File: config.mk
export PLATFORM = asap7
export DESIGN_NAME = controle_cronometro_posse
export DESIGN_NICKNAME = d
export VERILOG_FILES = /design/src/rtl/controle_cronometro_posse.sv
export SDC_FILE = /design/constraint.sdc
export NUM_CORES = 1
export LEC_CHECK = 0
export ABC_AREA = 1
export CORE_MARGIN = 1
export CORE_UTILIZATION = 45
export CORNER = TC
export CTS_CLUSTER_SIZE = 28
export DETAILED_ROUTE_END_ITERATION = 8
export DONT_BUFFER_PORTS = 1
export PLACE_DENSITY = 0.7
export REMOVE_ABC_BUFFERS = 1
export SLEW_MARGIN = 20
export SYNTH_ARGS = -nofsm -noshare
export SYNTH_HDL_FRONTEND = slang
export SYNTH_SLANG_ARGS = --single-unit
File: constraint.sdc
# times in ps, capacitances in fF
create_clock -name clock_in -period 520 [get_ports clock_in]
set_clock_uncertainty 15 [all_clocks]
set_input_delay 52 -clock clock_in [delete_from_list [all_inputs] [get_ports clock_in]]
set_output_delay 52 -clock clock_in [all_outputs]
set_load 0.5 [all_outputs]
File: src/rtl/controle_cronometro_posse.sv
// Referee-button front end for the 14/24 s shot clock: debounces the buttons, applies the
// reload rules, and latches a violation when the countdown buzzer fires while running.
module controle_cronometro_posse #(
  parameter int DB_CYCLES = 50000
) (
  input  logic       clock_in,
  input  logic       reset,
  input  logic       btn_posse,
  input  logic       btn_rebote,
  input  logic       btn_falta,
  input  logic       btn_pausa,
  input  logic       game_stop,
  input  logic [4:0] shot_value,
  input  logic       shot_buzzer,
  output logic       resetNumero,
  output logic       chaveParar,
  output logic       chaveEscolherCronometro,
  output logic       violacao,
  output logic [1:0] estado
);
  localparam int CW = (DB_CYCLES > 1) ? $clog2(DB_CYCLES + 1) : 1;
  localparam logic [CW-1:0] CNT_LAST = CW'(DB_CYCLES - 1);

  typedef enum logic [1:0] {
    STOPPED = 2'b00,
    RUNNING = 2'b01,
    EXPIRED = 2'b10
  } state_t;

  // Bit order everywhere: 3 posse, 2 falta, 1 rebote, 0 pausa.
  logic [3:0] raw, sync1, sync2, level, level_prev, event_pulse;
  logic       ev_posse, ev_falta, ev_rebote, ev_pausa;
  logic       loaded;
  state_t     state, state_next;
  logic       pulse_next, chave_next, load24, load14;

  assign raw = {btn_posse, btn_falta, btn_rebote, btn_pausa};

  // Synchronizers and registered rising-edge detection of the debounced levels
  always_ff @(posedge clock_in or posedge reset) begin
    if (reset) begin
      sync1       <= 4'b0000;
      sync2       <= 4'b0000;
      level_prev  <= 4'b0000;
      event_pulse <= 4'b0000;
    end else begin
      sync1       <= raw;
      sync2       <= sync1;
      level_prev  <= level;
      event_pulse <= level & ~level_prev;
    end
  end

  for (genvar i = 0; i < 4; i++) begin : g_db
    logic [CW-1:0] cnt;
    logic          lvl;

    // Level follows the synchronized input only after DB_CYCLES consecutive mismatches
    always_ff @(posedge clock_in or posedge reset) begin
      if (reset) begin
        cnt <= '0;
        lvl <= 1'b0;
      end else if (sync2[i] != lvl) begin
        if (cnt == CNT_LAST) begin
          lvl <= sync2[i];
          cnt <= '0;
        end else begin
          cnt <= cnt + CW'(1);
        end
      end else begin
        cnt <= '0;
      end
    end

    assign level[i] = lvl;
  end

  assign ev_posse  = event_pulse[3];
  assign ev_falta  = event_pulse[2];
  assign ev_rebote = event_pulse[1];
  assign ev_pausa  = event_pulse[0];

  // Next-state and reload decision; only the highest-priority event is acted on
  always_comb begin
    state_next = state;
    load24     = 1'b0;
    load14     = 1'b0;
    pulse_next = 1'b0;
    chave_next = chaveEscolherCronometro;
    if (!loaded) begin
      load24 = 1'b1;
    end else begin
      case (state)
        STOPPED: begin
          if (ev_posse) begin
            load24 = 1'b1;
          end else if (ev_falta || ev_rebote) begin
            load14 = 1'b1;
          end else if (ev_pausa && !game_stop) begin
            state_next = RUNNING;
          end else begin
            state_next = STOPPED;
          end
        end
        RUNNING: begin
          if (shot_buzzer && !ev_posse) begin
            state_next = EXPIRED;
          end else if (ev_posse) begin
            load24 = 1'b1;
          end else if (ev_falta) begin
            load14     = 1'b1;
            state_next = STOPPED;
          end else if (ev_rebote) begin
            load14 = 1'b1;
          end else if (ev_pausa || game_stop) begin
            state_next = STOPPED;
          end else begin
            state_next = RUNNING;
          end
        end
        EXPIRED: begin
          if (ev_posse) begin
            load24     = 1'b1;
            state_next = STOPPED;
          end else begin
            state_next = EXPIRED;
          end
        end
        default: begin
          state_next = STOPPED;
        end
      endcase
    end
    // A 14 s reload never raises the clock: at 14 or above it is a no-op.
    if (load24) begin
      pulse_next = 1'b1;
      chave_next = 1'b1;
    end else if (load14 && (shot_value < 5'd14)) begin
      pulse_next = 1'b1;
      chave_next = 1'b0;
    end else begin
      pulse_next = 1'b0;
      chave_next = chaveEscolherCronometro;
    end
  end

  // State and registered countdown controls
  always_ff @(posedge clock_in or posedge reset) begin
    if (reset) begin
      state                   <= STOPPED;
      loaded                  <= 1'b0;
      resetNumero             <= 1'b0;
      chaveParar              <= 1'b1;
      chaveEscolherCronometro <= 1'b1;
      violacao                <= 1'b0;
    end else begin
      state                   <= state_next;
      loaded                  <= 1'b1;
      resetNumero             <= pulse_next;
      chaveParar              <= (state_next != RUNNING);
      chaveEscolherCronometro <= chave_next;
      violacao                <= (state_next == EXPIRED);
    end
  end

  assign estado = state;

endmodule

## Word-level counts from Yosys, hierarchy flattened

Index checks and enable logic that the tools add are counted.

| operators by class | value |
|---|---|
| add/subtract/negate cells | 4 |
| magnitude comparators | 1 |
| equal/unequal tests | 12 |
| multiplexer cells | 35 |
| bitwise operators | 2 |
| reduce and logical (&&, ||, !) cells | 14 |

Operators by type and width:

| operator | count |
|---|---|
| 2-to-1 mux 16 bit | 8 |
| adder 16 x 1 -> 16 bit (second input constant) | 4 |
| == test 16 bit (second input constant) | 4 |
| 2-to-1 mux 1 bit | 16 |
| 2-to-1 mux 2 bit | 8 |
| AND reduction 2 bit | 4 |
| case mux 2 bit (3 select lines) | 1 |
| < comparator 5 x 4 -> 1 bit (second input constant) | 1 |
| AND 4 bit | 1 |
| == test 2 bit (second input constant) | 2 |
| != test 1 bit | 4 |
| NOT 4 bit | 1 |
| case mux 1 bit (2 select lines) | 2 |
| logical AND 1 bit | 3 |
| == test 2 x 1 -> 1 bit (second input constant) | 1 |
| zero test 1 bit | 2 |
| zero test 2 bit | 1 |
| logical OR 1 bit | 2 |
| != test 2 x 1 -> 1 bit (second input constant) | 1 |
| nonzero test 2 bit | 1 |
| OR reduction 2 bit | 1 |

| word-level totals | value |
|---|---|
| register bits after elaboration | 91 |
| input bits | 13 |
| output and inout bits | 6 |
| word-level logic and storage cells | 86 |

## Depth between registers and ports, before layout

Gate-level depths: netlist (run 1).

| depth | value |
|---|---|
| depth in word-level cells | 9 |
| gate-level depth with buffers | 7 |

## Least setup slack after synthesis (run 1)

OpenSTA, ideal clock, no wires.

| timing | value |
|---|---|
| path kind | reg2reg |
| from | register g_db[3].cnt[0] |
| to | register g_db[3].cnt[6] |
| setup time | 24.2 ps |
| arrival | 202.9 ps |
| path slack | 277.8 ps |
| cell stages (with the launch flop) | 7 |
| buffers on the path | 0 |
| path through | DFFASRHQNx1 NOR2x2 NAND2x2 NOR2x1 NAND2x1 XNOR2x2 NOR2x1 |

| on the way | value |
|---|---|
| cells in the longest elaborated chain, start to end | 3 |
| elaborated cells on any way between the ends | 4 |
| those cells by class | add/sub (1); eq/ne (1); mux (2) |

Ends and longest elaborated chain:

| item | RTL line | text |
|---|---|---|
| start, declared | 55 | `logic [CW-1:0] cnt;` |
| start signal, assigned | 68 | `cnt <= cnt + CW'(1);` |
| adder 16 x 1 -> 16 bit or == test 16 bit (tied branches) | 68, 64 |  |
| 2-to-1 mux 16 bit (*) | 64 | `if (cnt == CNT_LAST) begin` |
| 2-to-1 mux 16 bit (*) | 63 | `end else if (sync2[i] != lvl) begin` |

Every way passes the cells marked *; elsewhere a longest branch is shown, timed or not.
A chain may end at the register's enable or synchronous reset.

## Final worst setup path (run 1)

| timing | value |
|---|---|
| from | register g_db[1].cnt[6] |
| to | register g_db[1].cnt[12] |

| on the way | value |
|---|---|
| cells in the longest elaborated chain, start to end | 3 |
| elaborated cells on any way between the ends | 4 |
| those cells by class | add/sub (1); eq/ne (1); mux (2) |

Ends and longest elaborated chain:

| item | RTL line |
|---|---|
| start, declared | 55 |
| start signal, assigned | 68 |
| adder 16 x 1 -> 16 bit or == test 16 bit (tied branches) | 68, 64 |
| 2-to-1 mux 16 bit (*) | 64 |
| 2-to-1 mux 16 bit (*) | 63 |

Marked as above.

==> impl_metrics.xml, run 1 <==
<?xml version="1.0" encoding="UTF-8"?>
<metrics>
  <group name="place">
    <metric name="dp_hpwl" unit="microns">792</metric>
    <metric name="dpl_worst_slack" unit="ps">230</metric>
    <metric name="placement.io_buffers" unit="">0</metric>
    <metric name="globalplace.congestion" unit="">0.551</metric>
    <metric name="post_dp_cell_area" unit="sq um">81.3</metric>
  </group>
  <group name="cts">
    <metric name="htree_levels" unit="">3</metric>
    <metric name="cts-resized-gates" unit="">0</metric>
    <metric name="clkSinkCount" unit="">91</metric>
    <metric name="clk_pin_slew_worst_paths" unit="ps">30</metric>
    <metric name="library_cell_used_as_clock_root_buffer" unit="">BUFx4</metric>
    <metric name="cts_made_buffers" unit="">9</metric>
    <metric name="clock_tree.buffer_depth" unit="">2</metric>
    <metric name="clk_latency" unit="ps">67</metric>
    <metric name="tritoncts" unit="">built</metric>
  </group>
  <group name="worst_setup_path">
    <metric name="crit_path_cell_trace" unit="">NOR2x1 &gt; NAND2x1 &gt; NOR2x1 &gt; NAND2x1 &gt; OA21x2 &gt; NOR2x1</metric>
    <metric name="timing.setup.critical_path_class" unit="">reg2reg</metric>
    <metric name="cpPeakStageDelay" unit="ps">83</metric>
    <metric name="critical_path.startpoint_type" unit="">flip-flop</metric>
    <metric name="timing.critical_path.slowest_stage_cell" unit="">DFFASRHQNx1</metric>
    <metric name="crit_path_start" unit="">g_db[1].cnt[6]$_DFF_PP0_</metric>
    <metric name="timing.critical_path.required" unit="ps">555</metric>
    <metric name="timing.critical_path.max_delay_family" unit="">simple AND/OR/NAND/NOR gates</metric>
    <metric name="cp_max_fo" unit="">11</metric>
    <metric name="path_common_cell" unit="">NOR2x1</metric>
    <metric name="crit_end_element" unit="">flip-flop</metric>
    <metric name="cp_num_buf_inv" unit="">0</metric>
    <metric name="r2r-start" unit="">g_db[1].cnt[6]$_DFF_PP0_</metric>
    <metric name="critical_path_arrival" unit="ps">327</metric>
  </group>
  <group name="timing">
    <metric name="final_min_period_over_clock_period" unit="">0.561</metric>
    <metric name="timing_worst_slew_pin_value" unit="ps">189</metric>
    <metric name="setup_ws" unit="ps">229</metric>
    <metric name="finalSetupViolCount" unit="">0</metric>
    <metric name="peak_freq" unit="MHz">3430</metric>
    <metric name="rsz0062_at_grt" unit="">false</metric>
    <metric name="hold_violations" unit="">6</metric>
    <metric name="fin_setup_tns" unit="ps">0</metric>
    <metric name="fin_crit" unit="ps">291</metric>
    <metric name="worst_slew_margin_rel" unit="">0.409</metric>
    <metric name="whs" unit="ps">-2.23</metric>
    <metric name="timing_max_transition_violations_final" unit="">0</metric>
  </group>
  <group name="synthesis">
    <metric name="fraction_of_the_mapped_netlist_area_in_simple_logic_gates" unit="">0.336</metric>
    <metric name="synth_compound_gate_area_share" unit="">0.117</metric>
    <metric name="synth_top_area_frac" unit="">0.460</metric>
    <metric name="yosys_register_bits" unit="">91</metric>
    <metric name="synthAdderAreaFrac" unit="">0</metric>
    <metric name="synth_top_area_cell" unit="">DFFASRHQNx1</metric>
    <metric name="synth_area" unit="sq um">75.0</metric>
    <metric name="sequential_fraction_of_the_synthesis_area" unit="">0.460</metric>
    <metric name="synth_cells" unit="">520</metric>
    <metric name="post_synth_xor_area_fraction" unit="">0.0280</metric>
    <metric name="netlist_cell_types" unit="">28</metric>
    <metric name="yosys_warnings" unit="">1</metric>
    <metric name="synth.top_cells.by_area" unit="">DFFASRHQNx1, NOR2x1, NAND2x1</metric>
    <metric name="post_synth.cell_area_avg" unit="sq um">0.144</metric>
    <metric name="main_combinational_cell_family_by_area_after_synthesis" unit="">simple AND/OR/NAND/NOR gates</metric>
  </group>
  <group name="outcome">
    <metric name="run_status" unit="">complete, but fails checks</metric>
    <metric name="violations" unit="">hold timing</metric>
  </group>
  <group name="floorplanning">
    <metric name="width_of_the_chip" unit="microns">14.9</metric>
    <metric name="placementRows" unit="">47</metric>
    <metric name="dieHeight" unit="microns">14.9</metric>
    <metric name="coreArea" unit="sq um">163</metric>
    <metric name="floorplan.die_area" unit="sq um">222</metric>
    <metric name="start_util" unit="">0.460</metric>
    <metric name="pin_count" unit="">19</metric>
  </group>
  <group name="pwr">
    <metric name="power_density" unit="mW/mm^2">3180</metric>
    <metric name="post_layout_total_power" unit="mW">0.269</metric>
    <metric name="p_leak" unit="nW">52.1</metric>
    <metric name="vdd_ir_drop_max" unit="uV">1170</metric>
  </group>
  <group name="drt">
    <metric name="drt-initial-drc-count" unit="">126</metric>
    <metric name="vias_per_cell" unit="">6.04</metric>
    <metric name="routed_wire_per_std_cell" unit="microns">1.46</metric>
    <metric name="detail_route.first_pass.iterations" unit="">3</metric>
    <metric name="route.final.wire_length" unit="mm">1.08</metric>
    <metric name="routed-via-count" unit="">4467</metric>
    <metric name="drc" unit="">0</metric>
    <metric name="ant_nets" unit="">0</metric>
  </group>
  <group name="global_route">
    <metric name="first_pass_grt_wire_length" unit="mm">1.90</metric>
    <metric name="pin_count_of_the_biggest_net_entering_global_routing" unit="">58</metric>
    <metric name="grtUsageTotal" unit="">0.0630</metric>
    <metric name="grt-ovfl-total" unit="">0</metric>
    <metric name="first_global_vias" unit="">4351</metric>
  </group>
  <group name="hold_path">
    <metric name="hold_class" unit="">in2async</metric>
  </group>
  <group name="cells_and_area">
    <metric name="post_route_cells_drive_above_1_share" unit="">0.188</metric>
    <metric name="fill_cells" unit="">853</metric>
    <metric name="fin_util" unit="">0.518</metric>
    <metric name="area_growth" unit="%">12.6</metric>
    <metric name="layout.cell_area.non_filler" unit="sq um">84.5</metric>
    <metric name="diodes" unit="">0</metric>
    <metric name="layout.nets" unit="">653</metric>
  </group>
  <group name="job">
    <metric name="drv_cap" unit="">0</metric>
  </group>
</metrics>
layout by cell type (no fill, tap or decap), drive strengths merged:
cell type	count
NOR2	84
AND4	2
NAND3	23
OR4	2
AO21	23
NAND2	67
AND3	25
INV	91
OR2	1
OAI21	26
XNOR2	10
OA21	6
TIEHI	92
BUF	32
NOR3	9
XOR2	3
AOI21	27
AND2	29
DFFASRHQN	91
OR3	2
Yosys cell counts:
cell         number
OR2x2             1
XNOR2x2           9
INVx1            75
DFFASRHQNx1      91
INVx3             1
OA21x2            6
OAI21x1          26
BUFx3             2
NOR2x2           14
OR3x1             2
NAND2x2          10
XOR2x2            3
BUFx6f            2
OR4x1             2
TIEHIx1           1
NAND2x1          57
BUFx4f            1
NOR2x1           70
INVx2             8
NAND3x1          23
AO21x1           23
AND3x1           25
NOR3x1            9
AND2x2           28
AND4x1            2
AND2x4            1
AOI21x1          27
XNOR2x1           1
path summary, 6_finish.rpt:
check	to	slack, ps	depth (start not counted)
max	g_db[1].cnt[12]$_DFF_PP0_	229	6
min	sync1[3]$_DFF_PP0_	-2	2
max reg2reg	g_db[1].cnt[12]$_DFF_PP0_	229	6
min reg2reg	sync2[3]$_DFF_PP0_	27	1
max in group asynchronous	g_db[1].cnt[3]$_DFF_PP0_	342	3
min in group clock_in	violacao$_DFF_PP0_	5	4
final cells by class:
type | count | area, sq um | area share
multi-input cells | 339 | 36.1 | 0.427
flip-flops and latches | 91 | 34.5 | 0.408
tie cells | 92 | 4.02 | 0.0476
inverters | 84 | 3.85 | 0.0456
well taps | 94 | 2.74 | 0.0325
repair buffers | 23 | 1.69 | 0.0200
clock buffers | 9 | 0.919 | 0.0109
clock inverters | 7 | 0.642 | 0.00760
per-stage QoR:
stage,hold WS (ps),std cells
2_1_floorplan,26.6,606
3_3_place_gp,26.7,701
3_5_place_dp,26.7,701
4_1_cts,2.52,739
5_1_grt,1.41,739
6_report,-2.23,739
layer usage:
metal / track usage / up-vias / routed length [microns]
M3: 0.130 / 144 / 564
M5: 0.0234 / 0 / 25
M7: 0 / - / 0
M2: 0.142 / 2535 / 435
M1: - / 1769 / -
M6: 0 / 0 / 0
M4: 0.0125 / 19 / 53
state kept, by name, indices dropped and copies added (netlist names), 2 cells and up:
| signal | flops |
|---|---|
| g_db.lvl | 4 |
| event_pulse | 4 |
| sync1 | 4 |
| sync2 | 4 |
| level_prev | 4 |
| estado | 2 |
| g_db.cnt | 64 |
repair_timing:
action                                 in CTS  in global routing
hold buffers                               22                  0
endpoints found under the hold margin      61                  0
setup buffers                               0                  0
power by group:
group | internal, mW | total, mW | switching (mW)
logic | 0.00707 | 0.0244 | 0.0172
registers | 0.124 | 0.128 | 0.00324
clock network | 0.0388 | 0.117 | 0.0780
total | 0.170 | 0.269 | 0.0985
cell families after synthesis:
group,count (synthesis)
AOI/OAI and AO/OA,82
DFF,91
and+or+nand+nor,244
xor gates and xnor gates,13
other,1
buffers and inverters,89
No activity file was read; power rests on OpenSTA's default activity.
==> run 2: changes to the inputs <==
--- a/config.mk
+++ b/config.mk
@@ -12,7 +12,7 @@
 export CTS_CLUSTER_SIZE = 28
 export DETAILED_ROUTE_END_ITERATION = 8
 export DONT_BUFFER_PORTS = 1
-export PLACE_DENSITY = 0.7
+export PLACE_DENSITY = 0.72
 export REMOVE_ABC_BUFFERS = 1
 export SLEW_MARGIN = 20
 export SYNTH_ARGS = -nofsm -noshare
==> constraint.sdc (replaced) <==
# times in ps, capacitances in fF
create_clock -name clock_in -period 260 [get_ports clock_in]
set_clock_uncertainty 15 [all_clocks]
set_input_delay 26 -clock clock_in [delete_from_list [all_inputs] [get_ports clock_in]]
set_output_delay 26 -clock clock_in [all_outputs]
set_load 0.5 [all_outputs]
==> impl_metrics.xml, run 2 (synthesis results as in run 1) <==
<?xml version="1.0" encoding="UTF-8"?>
<metrics>
  <group name="floorplanning">
    <metric name="start_util" unit="">0.460</metric>
    <metric name="placementRows" unit="">47</metric>
    <metric name="width_of_the_chip" unit="microns">14.9</metric>
    <metric name="coreArea" unit="sq um">163</metric>
    <metric name="dieHeight" unit="microns">14.9</metric>
    <metric name="floorplan.die_area" unit="sq um">222</metric>
    <metric name="pin_count" unit="">19</metric>
  </group>
  <group name="drt">
    <metric name="ant_nets" unit="">0</metric>
    <metric name="routed-via-count" unit="">4656</metric>
    <metric name="vias_per_cell" unit="">5.95</metric>
    <metric name="drt-initial-drc-count" unit="">102</metric>
    <metric name="routed_wire_per_std_cell" unit="microns">1.43</metric>
    <metric name="drc" unit="">0</metric>
    <metric name="route.final.wire_length" unit="mm">1.12</metric>
    <metric name="detail_route.first_pass.iterations" unit="">3</metric>
  </group>
  <group name="worst_setup_path">
    <metric name="crit_end_element" unit="">flip-flop</metric>
    <metric name="critical_path_arrival" unit="ps">283</metric>
    <metric name="r2r-start" unit="">g_db[3].cnt[0]$_DFF_PP0_</metric>
    <metric name="critical_path.startpoint_type" unit="">flip-flop</metric>
    <metric name="cp_max_fo" unit="">5</metric>
    <metric name="crit_path_start" unit="">g_db[3].cnt[0]$_DFF_PP0_</metric>
    <metric name="timing.setup.critical_path_class" unit="">reg2reg</metric>
    <metric name="timing.critical_path.required" unit="ps">292</metric>
  </group>
  <group name="place">
    <metric name="post_dp_cell_area" unit="sq um">84.1</metric>
    <metric name="placement.io_buffers" unit="">0</metric>
    <metric name="globalplace.congestion" unit="">0.554</metric>
    <metric name="dp_hpwl" unit="microns">849</metric>
  </group>
  <group name="cells_and_area">
    <metric name="registers.top_by_ff_count" unit="">g_db.cnt</metric>
    <metric name="final_common_cell" unit="">TIEHIx1</metric>
    <metric name="diodes" unit="">0</metric>
    <metric name="area_growth" unit="%">17.9</metric>
    <metric name="fin_util" unit="">0.542</metric>
    <metric name="mostFrequentLayoutCells" unit="">TIEHIx1, DFFASRHQNx1, INVx1, NOR2x1, NAND2x1</metric>
    <metric name="layout.nets" unit="">698</metric>
    <metric name="layout.cell_area.non_filler" unit="sq um">88.5</metric>
    <metric name="post_route_cells_drive_above_1_share" unit="">0.239</metric>
    <metric name="number_of_flip_flops_in_the_largest_register" unit="">64</metric>
  </group>
  <group name="pwr">
    <metric name="post_layout_total_power" unit="mW">0.554</metric>
    <metric name="p_leak" unit="nW">59.7</metric>
    <metric name="power_density" unit="mW/mm^2">6260</metric>
    <metric name="vdd_ir_drop_max" unit="uV">2410</metric>
  </group>
  <group name="cts">
    <metric name="clkSinkCount" unit="">91</metric>
    <metric name="clk_latency" unit="ps">66</metric>
    <metric name="tritoncts" unit="">built</metric>
    <metric name="library_cell_used_as_clock_root_buffer" unit="">BUFx4</metric>
    <metric name="cts_made_buffers" unit="">9</metric>
    <metric name="clk_pin_slew_worst_paths" unit="ps">27</metric>
    <metric name="cts-resized-gates" unit="">0</metric>
    <metric name="htree_levels" unit="">3</metric>
    <metric name="clock_tree.buffer_depth" unit="">2</metric>
  </group>
  <group name="outcome">
    <metric name="run_status" unit="">finished, final reports clean</metric>
  </group>
  <group name="timing">
    <metric name="timing_worst_slew_pin_value" unit="ps">170</metric>
    <metric name="peak_freq" unit="MHz">3980</metric>
    <metric name="fin_crit" unit="ps">251</metric>
    <metric name="final_min_period_over_clock_period" unit="">0.966</metric>
    <metric name="worst_slew_margin_rel" unit="">0.468</metric>
    <metric name="timing_max_transition_violations_final" unit="">0</metric>
    <metric name="finalSetupViolCount" unit="">0</metric>
    <metric name="rsz0062_at_grt" unit="">false</metric>
    <metric name="hold_violations" unit="">0</metric>
  </group>
  <group name="global_route">
    <metric name="grt-ovfl-total" unit="">0</metric>
    <metric name="pin_count_of_the_biggest_net_entering_global_routing" unit="">41</metric>
    <metric name="first_pass_grt_wire_length" unit="mm">1.93</metric>
    <metric name="first_global_vias" unit="">4479</metric>
    <metric name="grtUsageTotal" unit="">0.0653</metric>
  </group>
  <group name="job">
    <metric name="drv_cap" unit="">0</metric>
  </group>
  <group name="hold_path">
    <metric name="hold_class" unit="">in2async</metric>
  </group>
</metrics>
## run 2: changes by cell type in the layout (fill, tap and decap cells not counted), sizes merged
cell  change
BUF      +48
INV       -4
## run 2: path summary, 6_finish.rpt
| kind | endpoint | slack (ps) | depth (start not counted) |
|---|---|---|---|
| max in group asynchronous | chaveParar$_DFF_PP1_ | 113 | 5 |
| setup reg to reg | g_db[3].cnt[6]$_DFF_PP0_ | 9 | 6 |
| hold reg to reg | sync2[2]$_DFF_PP0_ | 30 | 1 |
| setup / recovery | g_db[3].cnt[6]$_DFF_PP0_ | 9 | 6 |
| hold / removal | level_prev[0]$_DFF_PP0_ | 5 | 5 |
| min in group clock_in | resetNumero$_DFF_PP0_ | 6 | 5 |
## run 2: per-layer routing
metal,part of all wire,routed length (microns),track usage
M2,0.39,434,0.139
M3,0.54,605,0.142
M4,0.048,54,0.0118
M5,0.025,28,0.0250
M6,0,0,0
M7,0,0,0
## run 2: what timing repair did
action | 4_1_cts | 5_1_grt
hold endpoints to repair | 48 | 0
setup buffers | 0 | 1
endpoints found under the setup margin | 0 | 3
hold buffers | 36 | 0
## run 2: report_power, final
| group | internal [mW] | switching [mW] | leakage [nW] |
|---|---|---|---|
| combinational | 0.0190 | 0.0365 | 44.2 |
| sequential | 0.249 | 0.00608 | 13.5 |
| clock | 0.104 | 0.139 | 2.04 |
| total | 0.372 | 0.182 | 59.7 |
## run 2: cell type report
| class | count | area [sq um] |
|---|---|---|
| clock buffers | 12 | 1.40 |
| clock inverters | 3 | 0.248 |
| fillers | 850 | 74.6 |
| inverters | 84 | 3.85 |
| multi-input cells | 339 | 36.1 |
| flip-flops and latches | 91 | 34.5 |
| well taps | 94 | 2.74 |
| tie cells | 92 | 4.02 |
| repair buffers | 68 | 5.60 |
## run 2: critical path: stages, from the launching register on
cell         delay [ps]
DFFASRHQNx1          75
NOR2x2               25
NAND2x2              26
NOR2x1               22
NAND2x1              19
XNOR2x2              38
NOR2x1               10
## run 2: through the flow
stage / hold WS (ps) / std cells / setup slack [ps] / setup TNS (ps)
3_3_place_gp: 0.674 / 731 / 11.8 / 0
5_1_grt: 3.67 / 783 / 0.798 / 0
3_5_place_dp: 0.669 / 731 / 8.90 / 0
4_1_cts: 0.618 / 782 / 8.03 / 0
2_1_floorplan: 0.624 / 606 / -130 / -2370
6_report: 4.68 / 783 / 8.77 / 0
